[src/rtl/uart_seg_display_ctrl_if.sv]
`default_nettype none
// ============================================================================
// Module      : uart_seg_display_ctrl_if
// Description : Bundles the received-byte strobe and the multiplexed display
//               outputs of uart_seg_display_ctrl into one interface.
// Revision    : 1.0 - initial release
// ============================================================================
interface uart_seg_display_ctrl_if #(
    parameter int NUM_DIGITS = 4
);
    logic [7:0]            rx_byte;
    logic                  rx_valid;
    logic [6:0]            seg;
    logic [NUM_DIGITS-1:0] dig_en;
    logic                  disp_upd;
    logic                  cmd_err;

    // Byte source / display sink side
    modport master (
        output rx_byte, rx_valid,
        input  seg, dig_en, disp_upd, cmd_err
    );

    // Controller side
    modport slave (
        input  rx_byte, rx_valid,
        output seg, dig_en, disp_upd, cmd_err
    );
endinterface
`default_nettype wire

[src/rtl/uart_seg_display_ctrl.sv]
`default_nettype none
// ============================================================================
// Module      : uart_seg_display_ctrl
// Description : Parses ASCII bytes from the UART receiver into a shadow digit
//               buffer, commits it on CR/LF and time-multiplexes the committed
//               digits onto a shared 7-segment bus.
//               Optional macro BLANK_LEADING_ZERO_EN blanks leading zeros
//               (digit 0 always shown).
// Revision    : 1.0 - initial release
// ============================================================================
module uart_seg_display_ctrl #(
    parameter int NUM_DIGITS = 4,
    parameter int SCAN_DIV   = 6750
) (
    input  wire logic               clk,
    input  wire logic               reset_n,
    uart_seg_display_ctrl_if.slave  bus
);
    localparam int              c_BUF_W  = NUM_DIGITS * 5;
    localparam int              c_CNT_W  = $clog2(NUM_DIGITS + 1);
    localparam int              c_SCAN_W = (SCAN_DIV > 1) ? $clog2(SCAN_DIV) : 1;
    localparam logic [1:0]      c_ST_IDLE  = 2'd0;
    localparam logic [1:0]      c_ST_ACCUM = 2'd1;
    localparam logic [1:0]      c_ST_ERROR = 2'd2;
    localparam logic [NUM_DIGITS-1:0] c_DIG0 = NUM_DIGITS'(1);

    logic [1:0]            r_state;
    logic [1:0]            w_state_nxt;
    logic [c_CNT_W-1:0]    r_cnt;
    logic [c_BUF_W-1:0]    r_shadow;     // per digit {valid, bcd[3:0]}
    logic [c_BUF_W-1:0]    r_display;
    logic [c_SCAN_W-1:0]   r_scan_cnt;
    logic [NUM_DIGITS-1:0] r_dig_en;
    logic [6:0]            r_seg;
    logic                  r_disp_upd;
    logic                  r_cmd_err;

    logic                  w_is_digit;
    logic                  w_is_eol;
    logic                  w_is_clear;
    logic                  w_shift;
    logic                  w_commit;
    logic                  w_clear;
    logic                  w_err_enter;
    logic [NUM_DIGITS-1:0] w_show;
    logic [3:0]            w_sel_bcd;
    logic                  w_sel_show;
`ifdef BLANK_LEADING_ZERO_EN
    logic                  w_lz_run;
`endif

    // Seven-segment pattern {g,f,e,d,c,b,a} for one BCD digit
    function automatic logic [6:0] f_seg(input logic [3:0] bcd);
        case (bcd)
            4'd0:    f_seg = 7'h3F;
            4'd1:    f_seg = 7'h06;
            4'd2:    f_seg = 7'h5B;
            4'd3:    f_seg = 7'h4F;
            4'd4:    f_seg = 7'h66;
            4'd5:    f_seg = 7'h6D;
            4'd6:    f_seg = 7'h7D;
            4'd7:    f_seg = 7'h07;
            4'd8:    f_seg = 7'h7F;
            4'd9:    f_seg = 7'h6F;
            default: f_seg = 7'h00;
        endcase
    endfunction

    // Classify the incoming byte
    always_comb begin
        w_is_digit = (bus.rx_byte >= 8'h30) && (bus.rx_byte <= 8'h39);
        w_is_eol   = (bus.rx_byte == 8'h0D) || (bus.rx_byte == 8'h0A);
        w_is_clear = (bus.rx_byte == 8'h43) || (bus.rx_byte == 8'h63);
    end

    // Command parser: next state and one-cycle buffer actions
    always_comb begin
        w_state_nxt = r_state;
        w_shift     = 1'b0;
        w_commit    = 1'b0;
        w_clear     = 1'b0;
        w_err_enter = 1'b0;
        if (bus.rx_valid) begin
            case (r_state)
                c_ST_IDLE: begin
                    if (w_is_digit) begin
                        w_shift     = 1'b1;
                        w_state_nxt = c_ST_ACCUM;
                    end else if (w_is_clear) begin
                        w_clear     = 1'b1;
                    end else if (!w_is_eol) begin
                        w_err_enter = 1'b1;
                        w_state_nxt = c_ST_ERROR;
                    end
                end
                c_ST_ACCUM: begin
                    if (w_is_digit) begin
                        w_shift     = 1'b1;
                    end else if (w_is_eol) begin
                        w_commit    = 1'b1;
                        w_state_nxt = c_ST_IDLE;
                    end else if (w_is_clear) begin
                        w_clear     = 1'b1;
                        w_state_nxt = c_ST_IDLE;
                    end else begin
                        w_err_enter = 1'b1;
                        w_state_nxt = c_ST_ERROR;
                    end
                end
                c_ST_ERROR: begin
                    if (w_is_eol) w_state_nxt = c_ST_IDLE;
                end
                default: w_state_nxt = c_ST_IDLE;
            endcase
        end
    end

    // Parser state register
    always_ff @(posedge clk or negedge reset_n) begin
        if (!reset_n) r_state <= c_ST_IDLE;
        else          r_state <= w_state_nxt;
    end

    // Shadow/display buffers, digit count and event pulses
    always_ff @(posedge clk or negedge reset_n) begin
        if (!reset_n) begin
            r_shadow   <= '0;
            r_display  <= '0;
            r_cnt      <= '0;
            r_disp_upd <= 1'b0;
            r_cmd_err  <= 1'b0;
        end else begin
            r_disp_upd <= w_commit | w_clear;
            r_cmd_err  <= w_err_enter;
            if (w_shift) begin
                // Newest digit enters on the right; the oldest falls off the left
                r_shadow <= {r_shadow[c_BUF_W-6:0], 1'b1, bus.rx_byte[3:0]};
                if (r_state == c_ST_IDLE)                   r_cnt <= c_CNT_W'(1);
                else if (r_cnt != c_CNT_W'(NUM_DIGITS))     r_cnt <= r_cnt + 1'b1;
            end
            if (w_commit) begin
                r_display <= r_shadow;
                r_shadow  <= '0;
                r_cnt     <= '0;
            end
            if (w_clear) begin
                r_display <= '0;
                r_shadow  <= '0;
                r_cnt     <= '0;
            end
            if (w_err_enter) begin
                r_shadow  <= '0;
                r_cnt     <= '0;
            end
        end
    end

    // Digit slot timer and one-hot digit rotation
    always_ff @(posedge clk or negedge reset_n) begin
        if (!reset_n) begin
            r_scan_cnt <= '0;
            r_dig_en   <= c_DIG0;
        end else if (r_scan_cnt == c_SCAN_W'(SCAN_DIV - 1)) begin
            r_scan_cnt <= '0;
            r_dig_en   <= {r_dig_en[NUM_DIGITS-2:0], r_dig_en[NUM_DIGITS-1]};
        end else begin
            r_scan_cnt <= r_scan_cnt + 1'b1;
        end
    end

    // Per-digit visibility: valid digits, optionally minus leading zeros
    always_comb begin
        w_show = '0;
`ifdef BLANK_LEADING_ZERO_EN
        w_lz_run = 1'b1;
        for (int i = NUM_DIGITS - 1; i >= 0; i--) begin
            if (r_display[i*5+4] && (r_display[i*5 +: 4] != 4'd0)) w_lz_run = 1'b0;
            w_show[i] = r_display[i*5+4] && !(w_lz_run && (i != 0));
        end
`else
        for (int i = 0; i < NUM_DIGITS; i++) begin
            w_show[i] = r_display[i*5+4];
        end
`endif
    end

    // Select the display entry addressed by the active digit enable
    always_comb begin
        w_sel_bcd  = '0;
        w_sel_show = 1'b0;
        for (int i = 0; i < NUM_DIGITS; i++) begin
            if (r_dig_en[i]) begin
                w_sel_bcd  = r_display[i*5 +: 4];
                w_sel_show = w_show[i];
            end
        end
    end

    // Segment bus is refreshed every cycle so commits appear without waiting for a slot
    always_ff @(posedge clk or negedge reset_n) begin
        if (!reset_n)        r_seg <= 7'h00;
        else if (w_sel_show) r_seg <= f_seg(w_sel_bcd);
        else                 r_seg <= 7'h00;
    end

    assign bus.seg      = r_seg;
    assign bus.dig_en   = r_dig_en;
    assign bus.disp_upd = r_disp_upd;
    assign bus.cmd_err  = r_cmd_err;

endmodule
`default_nettype wire

[src/flat_wrapper.sv]
// flat-port wrapper written by rule: the top's interface ports become plain ports
module uart_seg_display_ctrl_flat 
#(
    parameter int NUM_DIGITS = 4,
    parameter int SCAN_DIV   = 6750
)
  (clk, reset_n, bus_rx_byte, bus_rx_valid, bus_seg, bus_dig_en, bus_disp_upd, bus_cmd_err);
  uart_seg_display_ctrl_if #(.NUM_DIGITS(NUM_DIGITS)) bus_i ();
  input  wire logic clk;
  input  wire logic reset_n;
  input wire logic [$bits(bus_i.rx_byte)-1:0] bus_rx_byte;
  input wire logic [$bits(bus_i.rx_valid)-1:0] bus_rx_valid;
  output wire logic [$bits(bus_i.seg)-1:0] bus_seg;
  output wire logic [$bits(bus_i.dig_en)-1:0] bus_dig_en;
  output wire logic [$bits(bus_i.disp_upd)-1:0] bus_disp_upd;
  output wire logic [$bits(bus_i.cmd_err)-1:0] bus_cmd_err;
  assign bus_i.rx_byte = bus_rx_byte;
  assign bus_i.rx_valid = bus_rx_valid;
  assign bus_seg = bus_i.seg;
  assign bus_dig_en = bus_i.dig_en;
  assign bus_disp_upd = bus_i.disp_upd;
  assign bus_cmd_err = bus_i.cmd_err;
  uart_seg_display_ctrl #(.NUM_DIGITS(NUM_DIGITS), .SCAN_DIV(SCAN_DIV)) u_core (.clk(clk), .reset_n(reset_n), .bus(bus_i));
endmodule
[config.mk]
export PLATFORM = asap7
export DESIGN_NAME = uart_seg_display_ctrl_flat
export DESIGN_NICKNAME = d
export VERILOG_FILES = /design/src/rtl/uart_seg_display_ctrl_if.sv /design/src/rtl/uart_seg_display_ctrl.sv /design/src/flat_wrapper.sv
export SDC_FILE = /design/constraint.sdc
export NUM_CORES = 1
export LEC_CHECK = 0
export BUFFER_PORTS_ARGS = -buffer_cell BUFx2_ASAP7_75t_R
export CORE_MARGIN = 1.2
export CORE_UTILIZATION = 60
export CORNER = BC
export CTS_BUF_LIST = BUFx8_ASAP7_75t_R
export DETAILED_ROUTE_END_ITERATION = 8
export PLACE_DENSITY = 0.81
export SYNTH_ARGS = -nofsm -noshare
export SYNTH_HDL_FRONTEND = slang
export SYNTH_SLANG_ARGS = --single-unit
[constraint.sdc]
# times in ps, capacitances in fF
create_clock -name clk -period 720 [get_ports clk]
set_input_delay 36 -clock clk [delete_from_list [all_inputs] [get_ports clk]]
set_output_delay 36 -clock clk [all_outputs]
set_load 0.5 [all_outputs]
==> results of run 1 <==
==> registers in the layout, indices dropped and copies added, names as in the netlist <==
name / flops
u_core.bus.seg: 7
u_core.r_scan_cnt: 13
u_core.bus.disp_upd: 1
u_core.bus.cmd_err: 1
u_core.r_shadow: 20
u_core.bus.dig_en: 4
u_core.r_state: 2
u_core.r_display: 20
==> where the power goes <==
| part | internal (W) | total, W | switching (W) |
|---|---|---|---|
| clock network | 0.0000668 | 0.000122 | 0.0000557 |
| registers | 0.000103 | 0.000116 | 0.0000124 |
| logic | 0.00000748 | 0.0000182 | 0.0000107 |
==> metal layers <==
layer	GRT usage [%]	share of wire, %
M7	0	0
M2	16.1	37
M3	15.4	54
M4	2.30	7.7
M6	0	0
M5	1.95	1.5
==> logic make-up (layout without fill, tap and decap cells) <==
logic type      count (synthesis)  after routing  synth area share, %
compound gates                113            113                 27.2
flops                          68             68                 53.0
buf+inv                        66             85                 7.26
simple gates                   55             55                 10.7
xor+xnor                        5              5                 1.65
other cells                     1             68               0.0900
==> worst max-delay path, delay by kind of cell (launching register included) <==
kind,cells,cell delay [ps]
XOR/XNOR,1,28
flip-flops,1,57
AND/OR/NAND/NOR,5,155
==> final timing paths <==
| path | startpoint | end | cells after the start | slack [ps] |
|---|---|---|---|---|
| max in group asynchronous | reset_n | u_core.bus.dig_en[0]$_DFFE_PN1P_ | 1 | 594 |
| min in group asynchronous | reset_n | u_core.bus.cmd_err$_DFF_PN0_ | 1 | 28 |
| worst min register to register | u_core.r_state[0]$_DFFE_PN0P_ | u_core.r_state[0]$_DFFE_PN0P_ | 1 | 39 |
| worst min-delay path | bus_rx_valid | u_core.r_state[0]$_DFFE_PN0P_ | 2 | 7 |
| worst max-delay path | u_core.r_scan_cnt[0]$_DFF_PN0_ | u_core.r_scan_cnt[11]$_DFF_PN0_ | 6 | 465 |
| worst max register to register | u_core.r_scan_cnt[0]$_DFF_PN0_ | u_core.r_scan_cnt[11]$_DFF_PN0_ | 6 | 465 |
==> through the flow <==
| stage | total power, W | utilization (%) |
|---|---|---|
| floorplan | 0.000129 | - |
| global placement | 0.000135 | 69.6 |
| detailed placement | 0.000136 | 69.6 |
| CTS | 0.000257 | 72.5 |
| global route | 0.000264 | 72.5 |
| finish | 0.000256 | 72.5 |
==> cells in the final DEF, fill, tap and decap left out, types with 3 or more instances in the layout <==
master	netlist	final
OA211x2_ASAP7_75t_R	6	6
AND3x1_ASAP7_75t_R	6	6
XOR2x2_ASAP7_75t_R	5	5
BUFx2_ASAP7_75t_R	16	23
DFFASRHQNx1_ASAP7_75t_R	68	68
NOR2x1_ASAP7_75t_R	4	4
OR3x1_ASAP7_75t_R	6	6
OA21x2_ASAP7_75t_R	44	44
OAI21x1_ASAP7_75t_R	28	28
BUFx8_ASAP7_75t_R	0	10
NAND2x1_ASAP7_75t_R	10	10
TIEHIx1_ASAP7_75t_R	1	68
AND2x2_ASAP7_75t_R	11	11
INVx1_ASAP7_75t_R	46	46
OR2x2_ASAP7_75t_R	4	4
AO221x1_ASAP7_75t_R	4	4
AO21x1_ASAP7_75t_R	6	6
OR5x1_ASAP7_75t_R	3	3
OAI22x1_ASAP7_75t_R	19	19
==> final cells by class <==
type,instances,share of cell area (%)
Clock buffer,10,3.14
Tap cell,64,3.35
Inverter,46,3.61
Sequential cell,68,46.2
Clock inverter,6,0.836
Timing Repair Buffer,23,3.01
Tie cell,68,5.33
Multi-Input combinational cell,173,34.5
==> impl_metrics.prom, run 1 <==
# TYPE chip_impl_metric gauge
chip_impl_info{name="result_of_the_run",value="completed"} 1
chip_impl_metric{name="drv_slew",unit=""} 0
chip_impl_metric{name="layout.area.seq",unit="sq um"} 25.8
chip_impl_metric{name="start_util",unit="%"} 63.1
chip_impl_metric{name="irDropWorstVdd",unit="mV"} 1.41
chip_impl_info{name="cell_types_with_the_highest_counts_after_synthesis",value="DFFASRHQNx1_ASAP7_75t_R (68), INVx1_ASAP7_75t_R (46), OA21x2_ASAP7_75t_R (44)"} 1
chip_impl_metric{name="finalWirelength",unit="um"} 749
chip_impl_metric{name="place.detailed.hpwl",unit="um"} 527
chip_impl_metric{name="synth_cell_types",unit=""} 30
chip_impl_info{name="timing.critical_path.cells",value="OR4x2, OR4x2, OR3x2, OR3x1, XOR2x2, AND2x4"} 1
chip_impl_metric{name="yosysTopAreaCellShare",unit="%"} 53.0
chip_impl_metric{name="largest_net_degree_at_the_start_of_global_routing",unit=""} 69
chip_impl_metric{name="vias",unit=""} 2990
chip_impl_metric{name="place_ws",unit="ps"} 465
chip_impl_metric{name="setup_total_negative_slack",unit="ps"} 0
chip_impl_metric{name="final.setup.worst_slack",unit="ps"} 465
chip_impl_metric{name="final_nets",unit=""} 400
chip_impl_metric{name="period_needed",unit="ps"} 255
chip_impl_metric{name="filler_cell_count",unit=""} 396
chip_impl_metric{name="drtAntennaViolNets",unit=""} 0
chip_impl_metric{name="ratio_of_cells_with_drive_above_1_in_the_final_layout",unit="%"} 29.7
chip_impl_metric{name="multi_input_area",unit="sq um"} 19.3
chip_impl_metric{name="drtIter0Drc",unit=""} 169
chip_impl_metric{name="clock_tree.buffer_depth",unit=""} 2
chip_impl_info{name="end_kind",value="register"} 1
chip_impl_metric{name="grt_first_pass_wirelength",unit="mm"} 1.29
chip_impl_metric{name="final_cells",unit=""} 458
chip_impl_metric{name="ys_seq_elements",unit=""} 68
chip_impl_metric{name="async_flop_share",unit="%"} 100
chip_impl_metric{name="cts_htree_levels",unit=""} 3
chip_impl_metric{name="timing_hold_violations_final",unit=""} 0
chip_impl_metric{name="gpl.final_weighted_congestion",unit=""} 0.562
chip_impl_metric{name="drv.max_cap_violation_count",unit=""} 0
chip_impl_info{name="synth_area_leader_cell",value="DFFASRHQNx1_ASAP7_75t_R"} 1
chip_impl_metric{name="tightestPinTransition",unit="ps"} 243
chip_impl_metric{name="synthesis.area_per_instance",unit="sq um"} 0.158
chip_impl_info{name="hold_class",value="input pin to register"} 1
chip_impl_metric{name="placed_cell_area",unit="sq um"} 53.6
chip_impl_metric{name="syn_inst",unit=""} 308
chip_impl_metric{name="cp.required",unit="ps"} 746
chip_impl_metric{name="tritoncts_num_sinks",unit=""} 68
chip_impl_metric{name="clkSlewWorstSetupHoldPaths",unit="ps"} 12
chip_impl_metric{name="grt.total_usage",unit="%"} 7.32
chip_impl_metric{name="io_buffer_count",unit=""} 23
chip_impl_metric{name="dpl.cell_count",unit=""} 442
chip_impl_metric{name="insertedDiodeCount",unit=""} 0
chip_impl_metric{name="finalSetupViolCount",unit=""} 0
chip_impl_metric{name="yosys_warnings",unit=""} 1
chip_impl_metric{name="clkLatencyLatePin",unit="ps"} 40
chip_impl_metric{name="power_density",unit="nW/um^2"} 4590
chip_impl_info{name="slowest_stage",value="DFFASRHQNx1_ASAP7_75t_R"} 1
chip_impl_metric{name="ports",unit=""} 24
chip_impl_metric{name="static-leakage-power",unit="nW"} 26.9
chip_impl_info{name="tritoncts",value="done"} 1
chip_impl_metric{name="grt_remaining_overflow",unit=""} 0
chip_impl_metric{name="die_y",unit="um"} 11.4
chip_impl_metric{name="row_count",unit=""} 32
chip_impl_info{name="path_common_cell",value="OR4x2_ASAP7_75t_R"} 1
chip_impl_info{name="start_kind",value="register"} 1
chip_impl_metric{name="slew-limit-headroom",unit="%"} 24.0
chip_impl_metric{name="drt-pass1-iter-count",unit=""} 4
chip_impl_metric{name="timing.critical_path.arrival",unit="ps"} 282
chip_impl_metric{name="die_area",unit="sq um"} 130
chip_impl_metric{name="worstPathMaxFanout",unit=""} 6
chip_impl_metric{name="period_share",unit="%"} 35.4
chip_impl_info{name="critPathKind",value="register to register"} 1
chip_impl_metric{name="fmax",unit="MHz"} 3920
chip_impl_metric{name="routedLengthm2",unit="um"} 276
chip_impl_metric{name="synth_seq_area_share",unit="%"} 53.0
chip_impl_metric{name="worst_path_largest_cell_delay",unit="ps"} 57
chip_impl_info{name="yosys.cell_count.top_type",value="DFFASRHQNx1_ASAP7_75t_R"} 1
chip_impl_metric{name="postCtsHoldBufs",unit=""} 0
chip_impl_metric{name="first_global_vias",unit=""} 2811
chip_impl_metric{name="dieWidth",unit="um"} 11.4
chip_impl_info{name="cts.root.buffer_cell",value="BUFx8_ASAP7_75t_R"} 1
chip_impl_metric{name="whs",unit="ps"} 6.85
chip_impl_info{name="grt_setup_unrepaired",value="no"} 1
chip_impl_metric{name="final_design_area_no_fill",unit="sq um"} 55.8
chip_impl_metric{name="vias_per_cell",unit=""} 6.53
chip_impl_info{name="netlist_top_cells_area",value="DFFASRHQNx1_ASAP7_75t_R (53%), OA21x2_ASAP7_75t_R (9.2%), OAI21x1_ASAP7_75t_R (6.7%)"} 1
chip_impl_metric{name="core",unit="sq um"} 77.0
chip_impl_metric{name="mean_routed_wirelength_per_cell",unit="um"} 1.64
chip_impl_metric{name="areaGrowthSynthToFinish",unit="%"} 14.8
chip_impl_info{name="synthFlopType",value="DFFASRHQNx1_ASAP7_75t_R"} 1
chip_impl_metric{name="detail_route_m4_wl",unit="um"} 58
chip_impl_metric{name="worst_clock_skew_on_the_final_layout",unit="ps"} 3.00
chip_impl_metric{name="ctsResizeCount",unit=""} 0
chip_impl_metric{name="postCtsSetupRepairBufs",unit=""} 0
chip_impl_metric{name="syn-cell-area",unit="sq um"} 48.6
chip_impl_metric{name="drc",unit=""} 0
chip_impl_metric{name="numCtsBuffers",unit=""} 9
chip_impl_metric{name="m3RoutedLength",unit="um"} 402
(Power assumes the default switching activity.)
==> run 2: changes to the inputs <==
Clock period 720 ps to 270 ps, I/O delays scaled along.
==> run 2 against run 1 <==
Effect of this change:
- the run now ends with negative hold slack unresolved
- worst hold slack lost 8.2 ps
- sequential power grew to 2.7 times the previous value
- core utilization grew 1.5 points
- die area is the same
- worst setup slack lost 440 ps
- critical path type unchanged
- critical endpoint unchanged
- largest power group is now registers
- highest routed layer unchanged
==> impl_metrics.prom, run 2 (synthesis gave the netlist of run 1 again) <==
# TYPE chip_impl_metric gauge
chip_impl_metric{name="vias_per_cell",unit=""} 6.48
chip_impl_metric{name="intPower",unit="W"} 0.000470
chip_impl_metric{name="core",unit="sq um"} 77.0
chip_impl_metric{name="vias",unit=""} 3063
chip_impl_metric{name="drv.max_cap_violation_count",unit=""} 0
chip_impl_metric{name="insertedDiodeCount",unit=""} 0
chip_impl_metric{name="power_density",unit="nW/um^2"} 11700
chip_impl_metric{name="gpl.final_weighted_congestion",unit=""} 0.551
chip_impl_metric{name="cts_htree_levels",unit=""} 3
chip_impl_metric{name="largest_net_degree_at_the_start_of_global_routing",unit=""} 31
chip_impl_info{name="result_of_the_run",value="finished with violations"} 1
chip_impl_metric{name="ratio_of_cells_with_drive_above_1_in_the_final_layout",unit="%"} 31.3
chip_impl_info{name="tritoncts",value="done"} 1
chip_impl_metric{name="place.detailed.hpwl",unit="um"} 560
chip_impl_info{name="cp-startpoint",value="u_core.r_scan_cnt[2]$_DFF_PN0_"} 1
chip_impl_metric{name="grt_use_m3",unit="%"} 14.9
chip_impl_metric{name="slew-limit-headroom",unit="%"} 66.9
chip_impl_metric{name="globalRoutem4Util",unit="%"} 2.33
chip_impl_metric{name="clock_tree.buffer_depth",unit=""} 2
chip_impl_metric{name="final_nets",unit=""} 415
chip_impl_metric{name="period_needed",unit="ps"} 246
chip_impl_metric{name="drtIter0Drc",unit=""} 120
chip_impl_metric{name="worst_clock_skew_on_the_final_layout",unit="ps"} 2.53
chip_impl_metric{name="combinationalPowerShare",unit="%"} 7.8
chip_impl_metric{name="placed_cell_area",unit="sq um"} 54.4
chip_impl_metric{name="tritoncts_num_sinks",unit=""} 68
chip_impl_metric{name="die_area",unit="sq um"} 130
chip_impl_metric{name="static-leakage-power",unit="nW"} 28.1
chip_impl_metric{name="grt.m2_usage",unit="%"} 16.3
chip_impl_metric{name="drc",unit=""} 0
chip_impl_metric{name="grt_first_pass_wirelength",unit="mm"} 1.30
chip_impl_info{name="violations",value="negative hold slack"} 1
chip_impl_metric{name="drtAntennaViolNets",unit=""} 0
chip_impl_info{name="cts.root.buffer_cell",value="BUFx8_ASAP7_75t_R"} 1
chip_impl_metric{name="ports",unit=""} 24
chip_impl_info{name="end_kind",value="register"} 1
chip_impl_metric{name="fmax",unit="MHz"} 4070
chip_impl_info{name="start_kind",value="register"} 1
chip_impl_info{name="hold_class",value="input pin to async pin"} 1
chip_impl_metric{name="setup_total_negative_slack",unit="ps"} 0
chip_impl_metric{name="share_clk_of_total_power",unit="%"} 45.7
chip_impl_metric{name="p_switching",unit="W"} 0.000194
chip_impl_info{name="layout_top_registers",value="u_core.r_display (20), u_core.r_shadow (20), u_core.r_scan_cnt (13)"} 1
chip_impl_metric{name="io_buffer_count",unit=""} 23
chip_impl_metric{name="areaGrowthSynthToFinish",unit="%"} 17.1
chip_impl_metric{name="timing_hold_violations_final",unit=""} 1
chip_impl_metric{name="dieWidth",unit="um"} 11.4
chip_impl_metric{name="power_switching_share",unit="%"} 29.2
chip_impl_info{name="critPathKind",value="register to register"} 1
chip_impl_metric{name="start_util",unit="%"} 63.1
chip_impl_metric{name="irDropWorstVdd",unit="mV"} 4.19
chip_impl_metric{name="period_share",unit="%"} 91.0
chip_impl_metric{name="first_global_vias",unit=""} 2859
chip_impl_info{name="grt_setup_unrepaired",value="no"} 1
chip_impl_metric{name="sequential_cell_fraction_of_total_power",unit="%"} 46.5
chip_impl_metric{name="drv_slew",unit=""} 0
chip_impl_info{name="global_route.peak_usage_layer",value="M2"} 1
chip_impl_metric{name="clkSlewWorstSetupHoldPaths",unit="ps"} 11
chip_impl_metric{name="finalSetupViolCount",unit=""} 0
chip_impl_metric{name="tightestPinTransition",unit="ps"} 106
chip_impl_metric{name="die_y",unit="um"} 11.4
chip_impl_metric{name="drt-pass1-iter-count",unit=""} 4
chip_impl_metric{name="row_count",unit=""} 32
chip_impl_metric{name="worstPathMaxFanout",unit=""} 5
chip_impl_metric{name="finalPower",unit="W"} 0.000664
chip_impl_metric{name="ctsResizeCount",unit=""} 0
chip_impl_metric{name="numCtsBuffers",unit=""} 9
chip_impl_metric{name="mean_routed_wirelength_per_cell",unit="um"} 1.59
chip_impl_metric{name="grt.total_usage",unit="%"} 7.36
chip_impl_metric{name="timing.critical_path.arrival",unit="ps"} 271
chip_impl_info{name="layout.cells.most_common_list",value="DFFASRHQNx1_ASAP7_75t_R (68), TIEHIx1_ASAP7_75t_R (68), INVx1_ASAP7_75t_R (50)"} 1
chip_impl_metric{name="final_design_area_no_fill",unit="sq um"} 56.9
chip_impl_metric{name="clkLatencyLatePin",unit="ps"} 40
chip_impl_metric{name="grt_remaining_overflow",unit=""} 0
chip_impl_metric{name="whs",unit="ps"} -1.39
chip_impl_metric{name="cp.required",unit="ps"} 296
chip_impl_info{name="rr_startpoint",value="u_core.r_scan_cnt[2]$_DFF_PN0_"} 1
chip_impl_metric{name="finalWirelength",unit="um"} 751
-- run 2: final cells by class --
class | count | area (sq um)
clock buffers | 10 | 1.75
clock inverters | 6 | 0.292
fillers | 407 | 20.0
inverters | 46 | 2.01
multi-input cells | 173 | 19.3
flip-flops and latches | 68 | 25.8
well taps | 64 | 1.87
tie cells | 68 | 2.97
repair buffers | 38 | 3.00
-- run 2: path summary, 6_finish.rpt --
path	slack (ps)	end	cells after the start
hold / removal	-1	u_core.r_display[4]$_DFFE_PN0P_	2
hold reg to reg	40	u_core.r_state[0]$_DFFE_PN0P_	1
setup / recovery	24	u_core.r_scan_cnt[11]$_DFF_PN0_	6
setup reg to reg	24	u_core.r_scan_cnt[11]$_DFF_PN0_	6
min in group clk	3	u_core.r_shadow[0]$_DFFE_PN0P_	4
max in group asynchronous	209	u_core.r_display[10]$_DFFE_PN0P_	3
-- run 2: per-layer routing --
layer,routed length (um),vias to the layer above,share of wire (%)
M1,-,1172,-
M2,277,1744,37
M3,394,130,52
M4,59,17,7.9
M5,19,0,2.5
M6,0,0,0
M7,0,-,0
-- run 2: what timing repair did --
action / in CTS / in global routing
hold buffers: 7 / 0
setup buffers: 0 / 0
setup endpoints to repair: 0 / 0
hold endpoints to repair: 33 / 0
-- run 2: power by group through the flow --
stage,Combinational (W),Clock [W],Sequential (W)
after floorplan,0.0000342,0,0.000309
after global placement,0.0000480,0,0.000313
after detailed placement,0.0000488,0,0.000314
after CTS,0.0000512,0.000306,0.000309
after global routing,0.0000549,0.000318,0.000310
final,0.0000518,0.000304,0.000309
-- run 2: worst max-delay path, stage by stage (launching register included) --
cell and delay (ps):
DFFASRHQNx1_ASAP7_75t_R 50, OR4x2_ASAP7_75t_R 42, OR4x2_ASAP7_75t_R 39, OR3x2_ASAP7_75t_R 30, OR3x1_ASAP7_75t_R 29, XOR2x2_ASAP7_75t_R 28, AND2x4_ASAP7_75t_R 13
-- run 2: stage by stage --
| stage | cells | util (%) | setup slack, ps |
|---|---|---|---|
| finish | 473 | 74.0 | 24.3 |
| global route | 473 | 74.0 | 20.1 |
| CTS | 473 | 74.0 | 24.9 |
| detailed placement | 450 | 70.6 | 26.1 |
| global placement | 450 | 70.6 | 28.8 |
| floorplan | 375 | - | 26.9 |
==> run 3: changes to the inputs <==
Settings changed: BUFFER_PORTS_ARGS -buffer_cell BUFx2_ASAP7_75t_R to -buffer_cell BUFx3_ASAP7_75t_R, CELL_PAD_IN_SITES_DETAIL_PLACEMENT set to 1, CELL_PAD_IN_SITES_GLOBAL_PLACEMENT set to 1, CORE_UTILIZATION 60 to 51, PLACE_DENSITY 0.81 to not set, PLACE_DENSITY_LB_ADDON set to 0.1.
==> run 3 against run 2 <==
Effect of this change:
- the run now ends clean
- global-route usage rose by 0.15 points
- routed wire length rose by 12%
- critical path type unchanged
- total power rose by 1.9%
- highest routed layer unchanged
- sequential cell count did not move
- worst hold slack improved by 7.9 ps
- clock power rose by 3%
- first-iteration DRC count fell by 20%
- non-clock buffer count rose by 5
- critical endpoint unchanged
- die area rose by 14%
- count of clock-buffer cells in the layout fell by 1
- largest power group is now clock
- sequential power barely moved
- cell count rose by 2.3%
==> impl_metrics.prom, run 3 (synthesis gave the netlist of run 1 again) <==
# TYPE chip_impl_metric gauge
chip_impl_info{name="result_of_the_run",value="completed"} 1
chip_impl_info{name="tritoncts",value="done"} 1
chip_impl_info{name="layout_top_registers",value="u_core.r_display (20), u_core.r_shadow (20), u_core.r_scan_cnt (13)"} 1
chip_impl_metric{name="period_needed",unit="ps"} 248
chip_impl_metric{name="drtAntennaViolNets",unit=""} 0
chip_impl_metric{name="clock_tree.buffer_depth",unit=""} 2
chip_impl_info{name="layout.cells.most_common_list",value="DFFASRHQNx1_ASAP7_75t_R (68), TIEHIx1_ASAP7_75t_R (68), INVx1_ASAP7_75t_R (46)"} 1
chip_impl_metric{name="multi_input_area",unit="sq um"} 19.3
chip_impl_metric{name="gpl.final_weighted_congestion",unit=""} 0.542
chip_impl_metric{name="ports",unit=""} 24
chip_impl_metric{name="tightestPinTransition",unit="ps"} 124
chip_impl_metric{name="setup_total_negative_slack",unit="ps"} 0
chip_impl_metric{name="vias_per_cell",unit=""} 6.42
chip_impl_metric{name="io_buffer_count",unit=""} 23
chip_impl_metric{name="place.detailed.hpwl",unit="um"} 617
chip_impl_metric{name="ratio_of_cells_with_drive_above_1_in_the_final_layout",unit="%"} 33.1
chip_impl_metric{name="finalWirelength",unit="um"} 844
chip_impl_metric{name="ctsResizeCount",unit=""} 0
chip_impl_metric{name="largest_net_degree_at_the_start_of_global_routing",unit=""} 49
chip_impl_metric{name="drc",unit=""} 0
chip_impl_metric{name="worst_clock_skew_on_the_final_layout",unit="ps"} 2.65
chip_impl_metric{name="grt.total_usage",unit="%"} 7.51
chip_impl_metric{name="filler_cell_count",unit=""} 673
chip_impl_metric{name="die_y",unit="um"} 12.2
chip_impl_metric{name="cts_htree_levels",unit=""} 3
chip_impl_metric{name="clkLatencyLatePin",unit="ps"} 41
chip_impl_metric{name="row_count",unit=""} 35
chip_impl_info{name="start_kind",value="register"} 1
chip_impl_metric{name="tritoncts_num_sinks",unit=""} 68
chip_impl_metric{name="finalPower",unit="W"} 0.000677
chip_impl_metric{name="numCtsBuffers",unit=""} 9
chip_impl_metric{name="die_area",unit="sq um"} 148
chip_impl_metric{name="final_nets",unit=""} 420
chip_impl_metric{name="dieWidth",unit="um"} 12.2
chip_impl_metric{name="drt-pass1-iter-count",unit=""} 3
chip_impl_metric{name="fmax",unit="MHz"} 4030
chip_impl_metric{name="drtIter0Drc",unit=""} 96
chip_impl_info{name="end_kind",value="register"} 1
chip_impl_info{name="cts.root.buffer_cell",value="BUFx8_ASAP7_75t_R"} 1
chip_impl_info{name="critPathKind",value="register to register"} 1
chip_impl_metric{name="grt_remaining_overflow",unit=""} 0
chip_impl_metric{name="clkSlewWorstSetupHoldPaths",unit="ps"} 12
chip_impl_metric{name="core",unit="sq um"} 91.9
chip_impl_metric{name="slew-limit-headroom",unit="%"} 61.3
chip_impl_metric{name="layout.area.seq",unit="sq um"} 25.8
chip_impl_metric{name="vias",unit=""} 3109
chip_impl_metric{name="drv_slew",unit=""} 0
chip_impl_metric{name="start_util",unit="%"} 52.9
chip_impl_metric{name="utilization",unit="%"} 63.0
chip_impl_metric{name="mean_routed_wirelength_per_cell",unit="um"} 1.74
chip_impl_metric{name="period_share",unit="%"} 91.9
chip_impl_metric{name="cp.required",unit="ps"} 296
chip_impl_info{name="hold_class",value="input pin to register"} 1
chip_impl_metric{name="worstPathMaxFanout",unit=""} 5
chip_impl_metric{name="grt_first_pass_wirelength",unit="mm"} 1.46
chip_impl_metric{name="first_global_vias",unit=""} 3011
chip_impl_metric{name="areaGrowthSynthToFinish",unit="%"} 19.1
chip_impl_metric{name="timing_hold_violations_final",unit=""} 0
chip_impl_metric{name="insertedDiodeCount",unit=""} 0
chip_impl_metric{name="drv.max_cap_violation_count",unit=""} 0
chip_impl_metric{name="power_density",unit="nW/um^2"} 11700
chip_impl_metric{name="irDropWorstVdd",unit="mV"} 4.05
chip_impl_metric{name="finalSetupViolCount",unit=""} 0
chip_impl_metric{name="timing.critical_path.arrival",unit="ps"} 274
chip_impl_metric{name="static-leakage-power",unit="nW"} 29.2
chip_impl_info{name="grt_setup_unrepaired",value="no"} 1
## run 3: critical path: stages, from the launching register on
cell	delay (ps)
DFFASRHQNx1_ASAP7_75t_R	52
OR4x2_ASAP7_75t_R	42
OR4x2_ASAP7_75t_R	39
OR3x2_ASAP7_75t_R	31
OR3x1_ASAP7_75t_R	29
XOR2x2_ASAP7_75t_R	28
AND2x4_ASAP7_75t_R	13
## run 3: through the flow
stage / hold slack (ps) / instances / worst slack, ps / cell area [sq um]
after floorplan: -12.3 / 375 / 26.9 / 51.5
after global placement: 24.4 / 455 / 28.7 / 54.9
after detailed placement: 24.9 / 455 / 24.8 / 54.9
after CTS: 1.16 / 483 / 23.3 / 57.8
after global routing: 4.94 / 484 / 18.8 / 57.9
final: 6.51 / 484 / 21.8 / 57.9
## run 3: routing by layer
layer | wire length [um] | part of all wire (%) | up-vias | GRT usage (%)
M7 | 0 | 0 | - | 0
M5 | 16 | 1.9 | 0 | 2.18
M3 | 446 | 53 | 123 | 15.4
M1 | - | - | 1182 | -
M6 | 0 | 0 | 0 | 0
M2 | 327 | 39 | 1785 | 16.9
M4 | 53 | 6.3 | 19 | 2.22
## run 3: final timing paths
path                       slack (ps)                           start  depth (start not counted)                              end
setup / recovery                   22  u_core.r_scan_cnt[2]$_DFF_PN0_                          6  u_core.r_scan_cnt[11]$_DFF_PN0_
hold / removal                      7                    bus_rx_valid                          4    u_core.r_state[0]$_DFFE_PN0P_
setup reg to reg                   22  u_core.r_scan_cnt[2]$_DFF_PN0_                          6  u_core.r_scan_cnt[11]$_DFF_PN0_
hold reg to reg                    40   u_core.r_state[0]$_DFFE_PN0P_                          1    u_core.r_state[0]$_DFFE_PN0P_
max in group asynchronous         186                         reset_n                          4   u_core.r_shadow[3]$_DFFE_PN0P_
min in group asynchronous           8                         reset_n                          3     u_core.bus.cmd_err$_DFF_PN0_
## run 3: final cells by class
cell class,count,share of cell area [%]
repair buffers,43,6.47
clock buffers,9,2.72
clock inverters,7,0.881
tie cells,68,5.14
flip-flops and latches,68,44.5
multi-input cells,173,33.3
well taps,70,3.53
inverters,46,3.48
## run 3: repair_timing
action	CTS	global route
hold buffers	12	1
hold endpoints to repair	52	5
setup buffers	0	0
## run 3: report_power, final
| group | leakage, nW | switching (W) | internal (W) | total, W |
|---|---|---|---|---|
| Sequential | 7.17 | 0.0000337 | 0.000275 | 0.000309 |
| Combinational | 20.3 | 0.0000304 | 0.0000247 | 0.0000551 |
| Clock | 1.71 | 0.000150 | 0.000163 | 0.000313 |
| Total | 29.2 | 0.000214 | 0.000462 | 0.000677 |
